--- config.mk ---
export PLATFORM = asap7
export DESIGN_NAME = if_exec_controller
export DESIGN_NICKNAME = d
export VERILOG_FILES = /design/src/rtl/if_exec_controller.sv
export SDC_FILE = /design/constraint.sdc
export NUM_CORES = 1
export LEC_CHECK = 0
export ABC_CLOCK_PERIOD_IN_PS = 690
export BUFFER_PORTS_ARGS = -buffer_cell BUFx4_ASAP7_75t_R
export CAP_MARGIN = 30
export CORE_MARGIN = 1
export CORE_UTILIZATION = 45
export CORNER = BC
export DETAILED_ROUTE_END_ITERATION = 10
export GPL_ROUTABILITY_DRIVEN = 0
export PLACE_DENSITY = 0.79
export RECOVER_POWER = 25
export REMOVE_ABC_BUFFERS = 1
export SYNTH_ARGS = -nofsm -noshare
export SYNTH_HDL_FRONTEND = slang
export SYNTH_SLANG_ARGS = --single-unit
--- constraint.sdc ---
# times in ps, capacitances in fF
create_clock -name CLK -period 690 [get_ports CLK]
set_clock_uncertainty 20 [all_clocks]
set_input_delay 34.5 -clock CLK [delete_from_list [all_inputs] [get_ports CLK]]
set_output_delay 34.5 -clock CLK [all_outputs]
set_load 2 [all_outputs]
--- src/rtl/if_exec_controller.sv ---
// rtl/if_exec_controller.sv - fetch/pipeline sequencer with program loader and halt drain
module if_exec_controller #(
  parameter int         IMEM_AW     = 8,
  parameter logic [5:0] HALT_OPCODE = 6'h3F,
  parameter int         DRAIN_CYC   = 4
) (
  input  logic               CLK,
  input  logic               RESET,
  input  logic               CMD_LOAD,
  input  logic               CMD_RUN,
  input  logic               CMD_STEP,
  input  logic               CMD_STOP,
  input  logic               LOAD_VALID,
  input  logic [31:0]        LOAD_DATA,
  input  logic               LOAD_LAST,
  output logic               LOAD_READY,
  input  logic [31:0]        INSTR_IN,
  output logic               IMEM_WE,
  output logic [IMEM_AW-1:0] IMEM_WADDR,
  output logic [31:0]        IMEM_WDATA,
  output logic               PIPE_EN,
  output logic               IF_SEL,
  output logic [31:0]        IF_PC_EXT,
  output logic [2:0]         STATE,
  output logic               HALTED,
  output logic [31:0]        CYCLE_CNT
);

  typedef enum logic [2:0] {
    S_IDLE   = 3'd0,
    S_LOAD   = 3'd1,
    S_PCINIT = 3'd2,
    S_READY  = 3'd3,
    S_RUN    = 3'd4,
    S_STEP   = 3'd5,
    S_DRAIN  = 3'd6,
    S_HALT   = 3'd7
  } state_t;

  localparam int                 DW         = (DRAIN_CYC > 1) ? $clog2(DRAIN_CYC) : 1;
  localparam logic [DW-1:0]      DRAIN_LAST = DW'(DRAIN_CYC - 1);
  localparam logic [IMEM_AW-1:0] WADDR_MAX  = '1;

  state_t             state;
  state_t             next_state;
  logic [DW-1:0]      drain_cnt;
  logic [IMEM_AW-1:0] waddr;
  logic               halt_hit;
  logic               next_pipe_en;
  logic               unused_instr_bits;

  // Only the opcode field of the fetched instruction matters here.
  assign unused_instr_bits = ^INSTR_IN[25:0];

  // The loader owns the write port only while in LOAD; data passes straight through.
  assign LOAD_READY = (state == S_LOAD);
  assign IMEM_WE    = LOAD_VALID & LOAD_READY;
  assign IMEM_WDATA = LOAD_DATA;
  assign IMEM_WADDR = waddr;
  assign IF_PC_EXT  = '0;
  assign STATE      = state;

  // RUN and STEP always have PIPE_EN high, so the state alone qualifies the halt check.
  assign halt_hit = ((state == S_RUN) || (state == S_STEP)) &&
                    (INSTR_IN[31:26] == HALT_OPCODE);

  assign next_pipe_en = (next_state == S_PCINIT) || (next_state == S_RUN) ||
                        (next_state == S_STEP)   || (next_state == S_DRAIN);

  // Next-state selection; command priority LOAD > STOP > STEP > RUN, illegal commands dropped.
  always_comb begin
    next_state = state;
    case (state)
      S_IDLE:   if (CMD_LOAD) next_state = S_LOAD;
      S_LOAD:   if (IMEM_WE && (LOAD_LAST || (waddr == WADDR_MAX))) next_state = S_PCINIT;
      S_PCINIT: next_state = S_READY;
      S_READY: begin
        if (CMD_LOAD)      next_state = S_LOAD;
        else if (CMD_STEP) next_state = S_STEP;
        else if (CMD_RUN)  next_state = S_RUN;
      end
      S_RUN: begin
        if (halt_hit)      next_state = S_DRAIN;
        else if (CMD_STOP) next_state = S_READY;
      end
      S_STEP:   next_state = halt_hit ? S_DRAIN : S_READY;
      S_DRAIN:  if (drain_cnt == DRAIN_LAST) next_state = S_HALT;
      S_HALT:   if (CMD_LOAD) next_state = S_LOAD;
      default:  next_state = S_IDLE;
    endcase
  end

  // State, registered outputs and counters; outputs are decoded from the next state so they align with STATE.
  always_ff @(posedge CLK) begin
    if (!RESET) begin
      state     <= S_IDLE;
      waddr     <= '0;
      drain_cnt <= '0;
      CYCLE_CNT <= '0;
      PIPE_EN   <= 1'b0;
      IF_SEL    <= 1'b0;
      HALTED    <= 1'b0;
    end else begin
      state   <= next_state;
      PIPE_EN <= next_pipe_en;
      IF_SEL  <= (next_state == S_PCINIT);
      HALTED  <= (next_state == S_HALT);
      if ((next_state == S_LOAD) && (state != S_LOAD)) begin
        waddr     <= '0;
        drain_cnt <= '0;
        CYCLE_CNT <= '0;
      end else begin
        if (IMEM_WE && (waddr != WADDR_MAX)) waddr <= waddr + 1'b1;
        if (PIPE_EN && (state != S_PCINIT) && (CYCLE_CNT != 32'hFFFF_FFFF))
          CYCLE_CNT <= CYCLE_CNT + 32'd1;
        if ((state == S_DRAIN) && (drain_cnt != DRAIN_LAST)) drain_cnt <= drain_cnt + 1'b1;
        else drain_cnt <= '0;
      end
    end
  end

endmodule

--- asap7_excerpts/config.mk ---
# From asap7/config.mk (excerpt)
# A value set with ?= is a default, which the design's own settings replace.
export DONT_USE_CELLS          = *x1p*_ASAP7* *xp*_ASAP7*
export DONT_USE_CELLS          += SDF* ICG*
export MIN_ROUTING_LAYER       ?= M2
export MIN_CLK_ROUTING_LAYER   ?= M4
export MAX_ROUTING_LAYER       ?= M7
--- asap7_excerpts/tech.lef ---
# From asap7/lef/asap7_tech_1x_201209.lef (excerpt)
LAYER M1
  TYPE ROUTING ;
  DIRECTION VERTICAL ;
  PITCH 0.036 ;
  WIDTH 0.018 ;
END M1
LAYER M2
  TYPE ROUTING ;
  DIRECTION HORIZONTAL ;
  WIDTH 0.018 ;
  PITCH 0.045 0.036 ;
END M2
LAYER M3
  TYPE ROUTING ;
  DIRECTION VERTICAL ;
  PITCH 0.036 ;
  WIDTH 0.018 ;
END M3
LAYER M4
  TYPE ROUTING ;
  DIRECTION HORIZONTAL ;
  PITCH 0.048 ;
  WIDTH 0.024 ;
END M4
LAYER M5
  TYPE ROUTING ;
  DIRECTION VERTICAL ;
  PITCH 0.048 ;
  WIDTH 0.024 ;
END M5
LAYER M6
  TYPE ROUTING ;
  DIRECTION HORIZONTAL ;
  PITCH 0.064 ;
  WIDTH 0.032 ;
END M6
LAYER M7
  TYPE ROUTING ;
  DIRECTION VERTICAL ;
  PITCH 0.064 ;
  WIDTH 0.032 ;
  TYPE ROUTING ;
  DIRECTION VERTICAL ;
END M7
# From asap7/lef/asap7sc7p5t_28_R_1x_220121a.lef (excerpt)
SITE asap7sc7p5t
  CLASS CORE ;
  SIZE 0.054 BY 0.270 ;
END asap7sc7p5t
--- asap7_excerpts/setRC.tcl ---
# From asap7/setRC.tcl (excerpt)
# kohm/um and fF/um, for estimates until the routed wires are extracted.
set_layer_rc -layer M2 -resistance 4.62311E-02 -capacitance 1.84542E-01
set_layer_rc -layer M3 -resistance 3.63251E-02 -capacitance 1.53955E-01
set_layer_rc -layer M4 -resistance 2.03083E-02 -capacitance 1.89434E-01
set_layer_rc -layer M5 -resistance 1.93005E-02 -capacitance 1.71593E-01
set_layer_rc -layer M6 -resistance 1.18619E-02 -capacitance 1.76146E-01
set_layer_rc -layer M7 -resistance 1.25311E-02 -capacitance 1.47030E-01
set_wire_rc -signal -resistance 3.23151E-02 -capacitance 1.73323E-01
set_wire_rc -clock -resistance 5.13971E-02 -capacitance 1.44549E-01
--- asap7_excerpts/cells.lib ---
/* Excerpt of the cell library that the flow read, with its values unchanged. Cells: for some kinds
   of gate, the type with the most total area after synthesis (run 1). Some cells of the worst setup
   path after synthesis (run 1) are included. Delay tables are given for some arcs of that path, cut
   to the rows and columns near its slews and loads. The other tables are samples, cut to their
   first index points. All files have the units and conditions of the first. Everything else is left
   out. */
/* asap7/lib/NLDM/asap7sc7p5t_INVBUF_RVT_FF_nldm_220122.lib.gz */
library (asap7sc7p5t_INVBUF_RVT_FF_nldm_211120) {
  delay_model : table_lookup;
  capacitive_load_unit (1,ff);
  leakage_power_unit : "1pW";
  time_unit : "1ps";
  voltage_unit : "1V";
  nom_temperature : 0;
  nom_voltage : 0.77;
  operating_conditions (PVT_0P77V_0C) {
    process : 1;
    temperature : 0;
    voltage : 0.77;
  }
  cell (BUFx2_ASAP7_75t_R) {
    area : 0.0729;
    leakage_power () {
      value : 86.9786;
    }
    pin (Y) {
      direction : output;
      function : "A";
    }
    pin (A) {
      direction : input;
      capacitance : 0.577042;
    }
  }
  cell (INVx1_ASAP7_75t_R) {
    area : 0.04374;
    leakage_power () {
      value : 32.6162;
    }
    pin (Y) {
      direction : output;
      function : "!A";
    }
    pin (A) {
      direction : input;
      capacitance : 0.683716;
    }
  }
}
/* asap7/lib/NLDM/asap7sc7p5t_SIMPLE_RVT_FF_nldm_211120.lib.gz */
library (asap7sc7p5t_SIMPLE_RVT_FF_nldm_250407) {
  lu_table_template (delay_template_7x7) {
    variable_1 : input_net_transition;
    variable_2 : total_output_net_capacitance;
  }
  cell (AND2x4_ASAP7_75t_R) {
    area : 0.1458;
    pin (Y) {
      direction : output;
      function : "(A * B)";
      timing () {
        related_pin : "B";
        timing_sense : positive_unate;
        timing_type : combinational;
        cell_rise (delay_template_7x7) {
          index_1 ("5, 10, 20");
          index_2 ("2.88, 5.76");
          values ( \
            "14.0492, 16.5452", \
            "15.5063, 17.9984", \
            "18.0845, 20.5913" \
          );
        }
      }
    }
    pin (A) {
      direction : input;
      capacitance : 1.12829;
    }
    pin (B) {
      direction : input;
      capacitance : 1.0873;
    }
  }
  cell (OR4x2_ASAP7_75t_R) {
    area : 0.11664;
    pin (Y) {
      direction : output;
      function : "(A) + (B) + (C) + (D)";
      timing () {
        related_pin : "B";
        timing_sense : positive_unate;
        timing_type : combinational;
        cell_fall (delay_template_7x7) {
          index_1 ("20, 40, 80");
          index_2 ("2.88, 5.76, 11.52");
          values ( \
            "36.2135, 41.4584, 50.0531", \
            "40.6596, 45.8911, 54.5205", \
            "47.8801, 53.2879, 62.0729" \
          );
        }
      }
    }
    pin (A) {
      direction : input;
      capacitance : 0.656953;
    }
    pin (B) {
      direction : input;
      capacitance : 0.61397;
    }
    pin (C) {
      direction : input;
      capacitance : 0.611683;
    }
    pin (D) {
      direction : input;
      capacitance : 0.629715;
    }
  }
  cell (XNOR2x1_ASAP7_75t_R) {
    area : 0.17496;
    pin (Y) {
      direction : output;
      function : "(A * B) + (!A * !B)";
      timing () {
        related_pin : "B";
        timing_sense : non_unate;
        timing_type : combinational;
        cell_rise (delay_template_7x7) {
          index_1 ("10, 20, 40");
          index_2 ("0.72, 1.44");
          values ( \
            "8.69749, 10.626", \
            "10.4827, 12.7339", \
            "13.1471, 15.8437" \
          );
        }
      }
    }
    pin (A) {
      direction : input;
      capacitance : 1.68122;
    }
    pin (B) {
      direction : input;
      capacitance : 1.69924;
    }
  }
  cell (XNOR2x2_ASAP7_75t_R) {
    area : 0.16038;
    cell_leakage_power : 154.365;
    leakage_power () {
      value : 154.365;
    }
    pin (Y) {
      direction : output;
      function : "(A * B) + (!A * !B)";
    }
    pin (A) {
      direction : input;
      capacitance : 1.08224;
    }
    pin (B) {
      direction : input;
      capacitance : 1.01434;
    }
  }
}
/* asap7/lib/NLDM/asap7sc7p5t_SEQ_RVT_FF_nldm_220123.lib */
library (asap7sc7p5t_SEQ_RVT_FF_nldm_220123) {
  lu_table_template (delay_template_7x7) {
    variable_1 : input_net_transition;
    variable_2 : total_output_net_capacitance;
  }
  power_lut_template (passive_power_template_7x1) {
    variable_1 : input_transition_time;
  }
  cell (DFFHQNx1_ASAP7_75t_R) {
    area : 0.2916;
    leakage_power () {
      value : 150.698;
    }
    pin (QN) {
      direction : output;
      function : "IQN";
      timing () {
        related_pin : "CLK";
        timing_sense : non_unate;
        timing_type : rising_edge;
        cell_fall (delay_template_7x7) {
          index_1 ("5, 10");
          index_2 ("2.88, 5.76");
          values ( \
            "41.5655, 50.4255", \
            "43.095, 51.954" \
          );
        }
      }
    }
    pin (CLK) {
      direction : input;
      capacitance : 0.52201;
      internal_power () {
        when : "(!D * !QN)";
        fall_power (passive_power_template_7x1) {
          index_1 ("5, 10, 20");
          values ( \
            "0.729938, 0.724046, 0.718802" \
          );
        }
      }
    }
    pin (D) {
      direction : input;
      capacitance : 0.62135;
    }
    ff (IQN,IQNN) {
      clocked_on : "CLK";
      next_state : "!D";
    }
  }
}
Word-level counts from Yosys, hierarchy flattened. Index checks and enable logic that the tools add are counted.

Bits in registers: 48. Bits of input ports: 72. Output and inout port bits: 112. Logic and storage cells: 60.

Add/subtract/negate cells: 3. Equal/unequal tests: 21. Multiplexer cells: 10. Bitwise operators: 3. Reductions and logical operators: 16.

Operators by type and width (number): $add 32x1->32 const B (1); $ne 32x32->1 const B (1); $mux 3 (9); $eq 3x3->1 const B (8); $pmux 3 s7 (1); $eq 3x2->1 const B (3); $add 8x1->8 const B (1); $eq 8x8->1 const B (1); $ne 8x8->1 const B (1); $logic_and 1x1->1 (7); $eq 3x1->1 const B (2); $eq 6x6->1 const B (1); $logic_or 1x1->1 (5); $reduce_or 2->1 (2); $logic_not 3->1 (1); $ne 3x1->1 const B (1); $ne 3x2->1 const B (1); $reduce_or 3->1 (1); $add 2x1->2 const B (1); $eq 2x2->1 const B (1); $ne 2x2->1 const B (1); $not 1->1 (2); $and 1x1->1 (1).

Depth between registers and ports, before layout. Gate-level depths: netlist (run 1).

Depth after elaboration: 9. Depth in mapped cells: 8. Gate-level depth less buffers: 6.

Worst setup path before layout (run 1). No wires, ideal clock.

Kind: flip-flop to flip-flop. Start: reg CYCLE_CNT[0]. End: reg CYCLE_CNT[28]. Setup time: 14.9 ps. Arrival: 225.4 ps. Required time: 655.1 ps. Slack: 429.6 ps. Cell stages (with the launch flop): 8. Path buffers: 1. Clock period less this slack: 260.4 ps. Cell sequence: DFFHQNx1 OR4x2 OR3x1 BUFx6f OR4x2 OR5x1 XNOR2x1 AND2x4.

Cells in the longest elaborated chain, start to end: 2. Elaborated cells between the ends (all ways): 3. Classes of those cells: add/sub (1); eq/ne (1); reduce/logical (1).

RTL lines: start: declaration (RTL line 26) `output logic [31:0] CYCLE_CNT`; start signal: assignment (RTL line 115) `CYCLE_CNT <= CYCLE_CNT + 32'd1;`; parallel branches: the longest is 2 deep, another holds $add 32x1->32.

Several ways; the timed one is not identified. A chain may end at the register's enable or synchronous reset.

Worst setup path after layout (run 1).
Start: reg state[1] (netlist: STATE[1]). End: reg CYCLE_CNT[13].

Cells in the longest elaborated chain, start to end: 8. Elaborated cells between the ends (all ways): 30. Classes of those cells: eq/ne (10); mux (10); bitwise (1); reduce/logical (9).

RTL lines: start: declaration (RTL line 44) `state_t state;`; start signal: assignment (RTL line 104) `state <= next_state;`; $eq 3x1->1 or $eq 3x3->1 (tied branches) (RTL line 56, 73, 64); $and 1x1->1 or $logic_or 1x1->1 (tied branches) (RTL line 57, 64); $logic_and 1x1->1, on equally long branches (RTL line 75, 64); $mux 3, on equally long branches (RTL line 75, 83, 86); $pmux 3 s7 (RTL line 73) `case (state)`; $eq 3x1->1 (RTL line 108) `if ((next_state == S_LOAD) && (state != S_LOAD)) begin`; $logic_and 1x1->1 (RTL line 108); $reduce_or 2->1 (no line).

Several ways; a longest one is shown, not always the timed one.

Use of the excerpt's cells after synthesis (run 1).
Cells by type: DFFHQNx1 (number 48, total area 13.997 um^2); BUFx2 (number 70, total area 5.103 um^2); INVx1 (number 58, total area 2.537 um^2); XNOR2x2 (number 12, total area 1.925 um^2); XNOR2x1 (number 3, total area 0.525 um^2); OR4x2 (number 3, total area 0.350 um^2); AND2x4 (number 1, total area 0.146 um^2); types not in the excerpt (28) (number 165, total area 16.475 um^2); total (number 360, total area 41.057 um^2).

Cell delays on the worst setup path before layout (run 1). No wires, ideal clock.

Kind: flip-flop to flip-flop. Launch clock arrival: 0.0 ps.

Arc by arc: DFFHQNx1 (pins CLK->QN, transitions rise->fall, slew at the input 0.0 ps, fanout 5, load 4.12 fF, arc delay 43.9 ps); OR4x2 (pins B->Y, transitions fall->fall, slew at the input 30.6 ps, fanout 5, load 3.55 fF, arc delay 39.8 ps); OR3x1 (pins B->Y, transitions fall->fall, slew at the input 17.8 ps, fanout 1, load 1.33 fF, arc delay 24.2 ps); BUFx6f (pins A->Y, transitions fall->fall, slew at the input 11.6 ps, fanout 7, load 6.03 fF, arc delay 15.6 ps); OR4x2 (pins C->Y, transitions fall->fall, slew at the input 8.6 ps, fanout 6, load 4.43 fF, arc delay 37.9 ps); OR5x1 (pins E->Y, transitions fall->fall, slew at the input 19.9 ps, fanout 1, load 1.70 fF, arc delay 37.9 ps); XNOR2x1 (pins B->Y, transitions fall->rise, slew at the input 16.9 ps, fanout 1, load 1.09 fF, arc delay 11.0 ps); AND2x4 (pins B->Y, transitions rise->rise, slew at the input 16.5 ps, fanout 1, load 0.62 fF, arc delay 15.2 ps).

Arrival: 225.4 ps. Required time: 655.1 ps. Slack: 429.6 ps.

==> flow_metrics.py, run 1 <==
metrics = {
    "run_status": {
        "outcome": "finished clean",
    },
    "setup_path": {
        "rr_worst_depth": 6,
        "cp_data_required_time_ps": 710,
        "crit_arrival_ps": 325,
        "cp-start-kind": "register",
        "endpoint_kind": "register",
        "crit_fanout": 40,
        "path_class": "reg2reg",
    },
    "global_routing": {
        "grt_overflow": 0,
        "grt_start_max_net_pins": 41,
        "grt_pass1_wl_um": 1370,
        "track_usage_pct": 7.94,
        "grt_pass1_vias": 2783,
    },
    "cts": {
        "cts_tree": "built",
        "htreeDepth": 2,
        "clock_path_buffers": 2,
        "clock_sinks": 48,
        "cts_made_buffers": 5,
        "clk_latency_ps": 42,
        "path_clk_slew_ps": 35,
        "cts_resized": 0,
        "clockRootBuffer": "BUFx2",
    },
    "power_and_ir_drop": {
        "peakVddDrop_mv": 1.15,
        "p_leak_uw": 0.0292,
        "power-per-cell-area_mw_per_mm2": 3800,
    },
    "final_layout": {
        "multi_input_area_um2": 19.0,
        "fin_nets": 460,
        "diodes": 0,
        "drive_above_1_share_pct": 36.2,
        "fillers": 514,
        "area_growth_pct": 12.0,
        "regArea_um2": 14.0,
    },
    "synthesis": {
        "synth_seq_cells": 48,
        "yosysMostFrequentCell": "BUFx2",
        "synth_cells": 360,
        "ys_warn_count": 1,
        "synth_top_flop_cell": "DFFHQNx1",
        "async_reset_ff_share_pct": 0,
        "synth_top_cell_area_share_pct": 34.1,
        "synth_cell_types": 35,
        "syn_avg_cell_area_um2": 0.114,
        "synth_top_area_cell": "DFFHQNx1",
        "seq_area_frac_synth_pct": 34.1,
        "yosys-top-cells-area": "DFFHQNx1, BUFx2, INVx1, XNOR2x2, OR3x1",
        "synth_commonest_cells": "BUFx2, INVx1, DFFHQNx1",
        "netlist_area_um2": 41.1,
    },
    "placed_design": {
        "place.detailed.hpwl_um": 718,
        "io_buffers": 61,
        "dpl_worst_slack_ps": 389,
    },
    "drt": {
        "first_iter_violations": 77,
        "route.m3.wl_um": 328,
        "viasPerCell": 6.27,
        "remaining_drc_errors": 0,
        "wl_m4_um": 138,
        "vias": 2878,
        "wirelength_um": 886,
        "drtPass1Iterations": 3,
        "wire_per_inst_um": 1.93,
        "drtAntennaViolNets": 0,
        "wl_m2_um": 291,
    },
    "floorplanning": {
        "die_height_um": 11.6,
        "rows": 35,
        "ios": 184,
        "core_um2": 89.8,
        "die_area_um2": 133,
        "initial_core_util_pct": 45.7,
        "fp.dieW_um": 11.6,
    },
    "job": {
        "cap_viol_max_count": 0,
    },
    "timing": {
        "max_freq_mhz": 3280,
        "final.setup.tns_ps": 0,
        "rsz0062_at_grt": "false",
        "finalSetupViolCount": 0,
        "tightestPinTransition_ps": 105,
        "slew-limit-headroom_pct": 67.3,
        "finalCriticalPeriod_ps": 305,
        "whs_ps": 5.23,
        "post-route-period-util_pct": 44.2,
        "slew_viol_final": 0,
        "hold_viol": 0,
        "layout_setup_ws_ps": 385,
    },
    "hold_path": {
        "holdCritPathClass": "in2reg",
        "hold_path_depth": 3,
    },
}
-- cells by family after synthesis --
family                 count (synthesis)  share of synthesized area (%)
AND/OR/NAND/NOR                      113                           25.9
other                                  1                          0.107
buffers and inverters                132                           19.5
flip-flops                            48                           34.1
XOR/XNOR                              16                           6.36
AO/OA/AOI/OAI                         50                           14.0
-- per-stage QoR --
| stage | area [µm²] | std cells | total power [µW] | util [%] |
|---|---|---|---|---|
| 6_report | 46.0 | 459 | 175 | 51.2 |
| 4_1_cts | 46.0 | 459 | 175 | 51.2 |
| 5_1_grt | 46.0 | 459 | 179 | 51.2 |
| 3_3_place_gp | 45.3 | 449 | 130 | 50.4 |
| 2_1_floorplan | 37.0 | 318 | 124 | - |
| 3_5_place_dp | 45.3 | 449 | 131 | 50.4 |
-- registers in the layout, indices dropped and copies added (netlist names) --
name	flops
STATE	3
PIPE_EN	1
IF_SEL	1
HALTED	1
drain_cnt	2
CYCLE_CNT	32
IMEM_WADDR	8
-- per-layer routing --
metal,vias up,global-route usage (%),share of wire [%]
M7,-,0,0
M3,194,12.4,37
M6,0,6.76,8.4
M5,42,2.19,6.1
M4,85,6.15,16
M1,1134,-,-
M2,1423,15.0,33
-- placed cells by master (no fill, tap or decap), types with 3 or more instances in the layout --
master	netlist	final
AND2x2	19	19
AND3x1	19	19
AND4x1	4	4
AND5x1	5	5
AO21x1	8	8
BUFx2	70	7
BUFx4	0	61
DFFHQNx1	48	48
INVx1	58	58
INVx3	0	3
NAND2x1	9	9
NOR2x1	8	8
OA211x2	13	13
OA21x2	8	8
OAI21x1	15	15
OR2x2	8	8
OR3x1	21	21
OR4x1	10	10
OR4x2	3	3
OR5x1	3	3
TIELOx1	1	32
XNOR2x1	3	3
XNOR2x2	12	12
-- power breakdown --
group	total, µW	leakage [µW]	switching, µW	internal (µW)
logic	20.2	0.0209	12.0	8.22
registers	107	0.00791	1.29	105
clock network	48.0	0.000364	35.4	12.5
total	175	0.0292	48.7	126
-- worst paths after layout --
path / from / endpoint / slack, ps
worst max-delay path: STATE[1] / CYCLE_CNT[13] / 385
worst min-delay path: RESET / STATE[2] / 5
worst max register to register: STATE[1] / CYCLE_CNT[13] / 385
worst min register to register: drain_cnt[0] / drain_cnt[0] / 29
-- worst max-delay path, stage by stage (launching register included) --
cell,delay (ps)
DFFHQNx1,59
INVx1,36
OA211x2,30
OR3x1,24
AO221x1,23
OA21x2,48
OA211x2,52
-- what timing repair did --
action,CTS,global route
endpoints found under the setup margin,0,0
hold buffers,2,0
setup buffers,0,0
endpoints found under the hold margin,6,0
-- cell type report --
type                            instances  area share (%)
Tie cell                               32            3.04
Tap cell                               70            4.44
Clock buffer                            5           0.793
Timing Repair Buffer                   63            13.9
Multi-Input combinational cell        179            41.3
Inverter                               59            5.64
Sequential cell                        48            30.4
Clock inverter                          3           0.476
Power figures use the tool's default switching activity.
==> run 2: changes to the inputs <==
- ABC_AREA: default -> 1
- ABC_CLOCK_PERIOD_IN_PS: 690 -> 300
- PLACE_DENSITY: 0.79 -> 0.75
- clock period: 690 -> 300 ps (I/O delays scaled with it)
==> flow_metrics.py, run 2 <==
metrics = {
    "run_status": {
        "outcome": "finished clean",
    },
    "setup_path": {
        "r2r_start": "STATE[2]",
        "crit_arrival_ps": 279,
        "regToRegSetupSlack_ps": 32,
        "endpoint_kind": "register",
        "path_class": "reg2reg",
        "crit_fanout": 12,
        "cp_data_required_time_ps": 311,
        "rr_worst_depth": 10,
        "cp-start-kind": "register",
        "r2r_end": "CYCLE_CNT[2]",
    },
    "synthesis": {
        "async_reset_ff_share_pct": 0,
        "synth_top_flop_cell": "DFFHQNx1",
        "syn_avg_cell_area_um2": 0.119,
        "synth_cell_types": 32,
        "yosysMostFrequentCell": "BUFx2",
        "seq_area_frac_synth_pct": 25.0,
        "synth_cells": 471,
        "synth_top_cell_area_share_pct": 25.0,
        "netlist_area_um2": 56.0,
        "synth_commonest_cells": "BUFx2, INVx1, DFFHQNx1, NOR2x1",
        "ys_warn_count": 1,
        "yosys-top-cells-area": "DFFHQNx1, BUFx2, AOI21x1, NOR2x1, NOR3x2",
        "synth_seq_cells": 48,
        "synth_top_area_cell": "DFFHQNx1",
    },
    "power_and_ir_drop": {
        "p_leak_uw": 0.0371,
        "peakVddDrop_mv": 3.40,
        "power-per-cell-area_mw_per_mm2": 7600,
        "total_power_uw": 470,
    },
    "global_routing": {
        "grt_pass1_wl_um": 1800,
        "grt_overflow": 0,
        "grt_start_max_net_pins": 29,
        "track_usage_pct": 8.07,
        "grt_pass1_vias": 3607,
    },
    "job": {
        "cap_viol_max_count": 0,
    },
    "cts": {
        "clockRootBuffer": "BUFx4",
        "cts_tree": "built",
        "clock_path_buffers": 2,
        "path_clk_slew_ps": 20,
        "post-cts-setup-buffer-count": 0,
        "htreeDepth": 2,
        "clock_sinks": 48,
        "clk_latency_ps": 44,
        "cts_made_buffers": 5,
    },
    "timing": {
        "finalSetupViolCount": 0,
        "post-route-period-util_pct": 89.2,
        "tightestPinTransition_ps": 65.9,
        "hold_viol": 0,
        "max_freq_mhz": 3740,
        "final.setup.tns_ps": 0,
        "rsz0062_at_grt": "false",
        "layout_setup_ws_ps": 32.4,
        "slew_viol_final": 0,
        "slew-limit-headroom_pct": 79.4,
        "finalCriticalPeriod_ps": 268,
    },
    "floorplanning": {
        "initial_core_util_pct": 45.5,
        "ios": 184,
        "core_um2": 123,
        "fp.dieW_um": 13.2,
        "die_area_um2": 173,
        "rows": 41,
        "die_height_um": 13.2,
    },
    "placed_design": {
        "io_buffers": 61,
        "dpl_worst_slack_ps": 35.0,
        "dp.cells": 573,
        "place.detailed.hpwl_um": 923,
    },
    "drt": {
        "vias": 3553,
        "drtPass1Iterations": 4,
        "wirelength_um": 1120,
        "drtAntennaViolNets": 0,
        "first_iter_violations": 46,
        "remaining_drc_errors": 0,
        "wire_per_inst_um": 1.89,
        "viasPerCell": 5.99,
    },
    "final_layout": {
        "area_growth_pct": 10.4,
        "fin_cells": 593,
        "drive_above_1_share_pct": 35.6,
        "final_cell_mix": "BUFx4, INVx1, DFFHQNx1, NOR2x1",
        "fin_nets": 583,
        "regMostFlops": "CYCLE_CNT",
        "diodes": 0,
        "final_common_cell": "BUFx4",
        "largest_register_ffs": 32,
    },
    "hold_path": {
        "hold_end": "HALTED",
        "hold_path_depth": 6,
        "min_from": "CMD_LOAD",
        "holdCritPathClass": "in2reg",
    },
}
run 2: stage by stage:
stage / hold slack, ps / instance area (µm²) / utilization (%)
after floorplan: -4.99 / 50.9 / -
after global placement: 10.1 / 60.1 / 48.8
after detailed placement: 10.1 / 60.1 / 48.8
after CTS: 4.32 / 61.8 / 50.2
after global routing: 5.41 / 61.8 / 50.2
final: 4.56 / 61.8 / 50.2
run 2: how the worst max path moves through the flow:
stage	cells after the start	to	from
floorplan	9	CYCLE_CNT[10]	STATE[2]
global route	10	CYCLE_CNT[2]	STATE[2]
detailed placement	10	CYCLE_CNT[1]	STATE[2]
global placement	10	CYCLE_CNT[1]	STATE[2]
finish	10	CYCLE_CNT[2]	STATE[2]
CTS	10	CYCLE_CNT[2]	STATE[2]
run 2: logic make-up (layout without fill, tap and decap cells):
logic type                Yosys count  in the layout  synth area share (%)
DFF                                48             48                  25.0
xor gates and xnor gates           19             19                  5.44
buffers and inverters             145            154                  17.2
AOI/OAI and AO/OA                  63             63                  12.9
other                               1             32                0.0781
and+or+nand+nor                   195            195                  39.5
run 2: critical path: stages, from the launching register on:
cell and delay [ps]:
DFFHQNx1 62, INVx6 16, NAND2x2 11, NOR2x1 14, INVx1 13, AOI21x1 17
NOR3x1 20, NAND2x1 13, OAI21x1 13, BUFx3 30, AOI21x1 16
run 2: cell type report:
class | instances | area, µm²
fill | 658 | 61.3
multi-input combinational | 277 | 32.4
sequential | 48 | 14.0
timing repair buffer | 80 | 7.81
inverter | 67 | 3.11
tap | 82 | 2.39
tie | 32 | 1.40
clock buffer | 7 | 0.744
run 2: report_power, final:
group | switching [µW] | internal [µW] | total (µW)
Combinational | 60.1 | 29.8 | 89.9
Clock | 77.1 | 56.3 | 133
Sequential | 3.93 | 243 | 247
run 2: what timing repair did:
item | 4_1_cts | 5_1_grt
hold buffers | 13 | 0
setup endpoints to repair | 0 | 0
endpoints found under the hold margin | 8 | 0
gates resized for setup | 0 | 0
run 2: routing by layer:
| layer | share of wire [%] | vias up | track usage (%) | wire, µm |
|---|---|---|---|---|
| M3 | 38 | 185 | 13.2 | 427 |
| M1 | - | 1427 | - | - |
| M7 | 0.089 | - | 0 | 1 |
| M6 | 7.0 | 12 | 5.23 | 78 |
| M2 | 34 | 1776 | 15.3 | 378 |
| M4 | 15 | 109 | 6.59 | 172 |
| M5 | 5.3 | 44 | 2.19 | 59 |
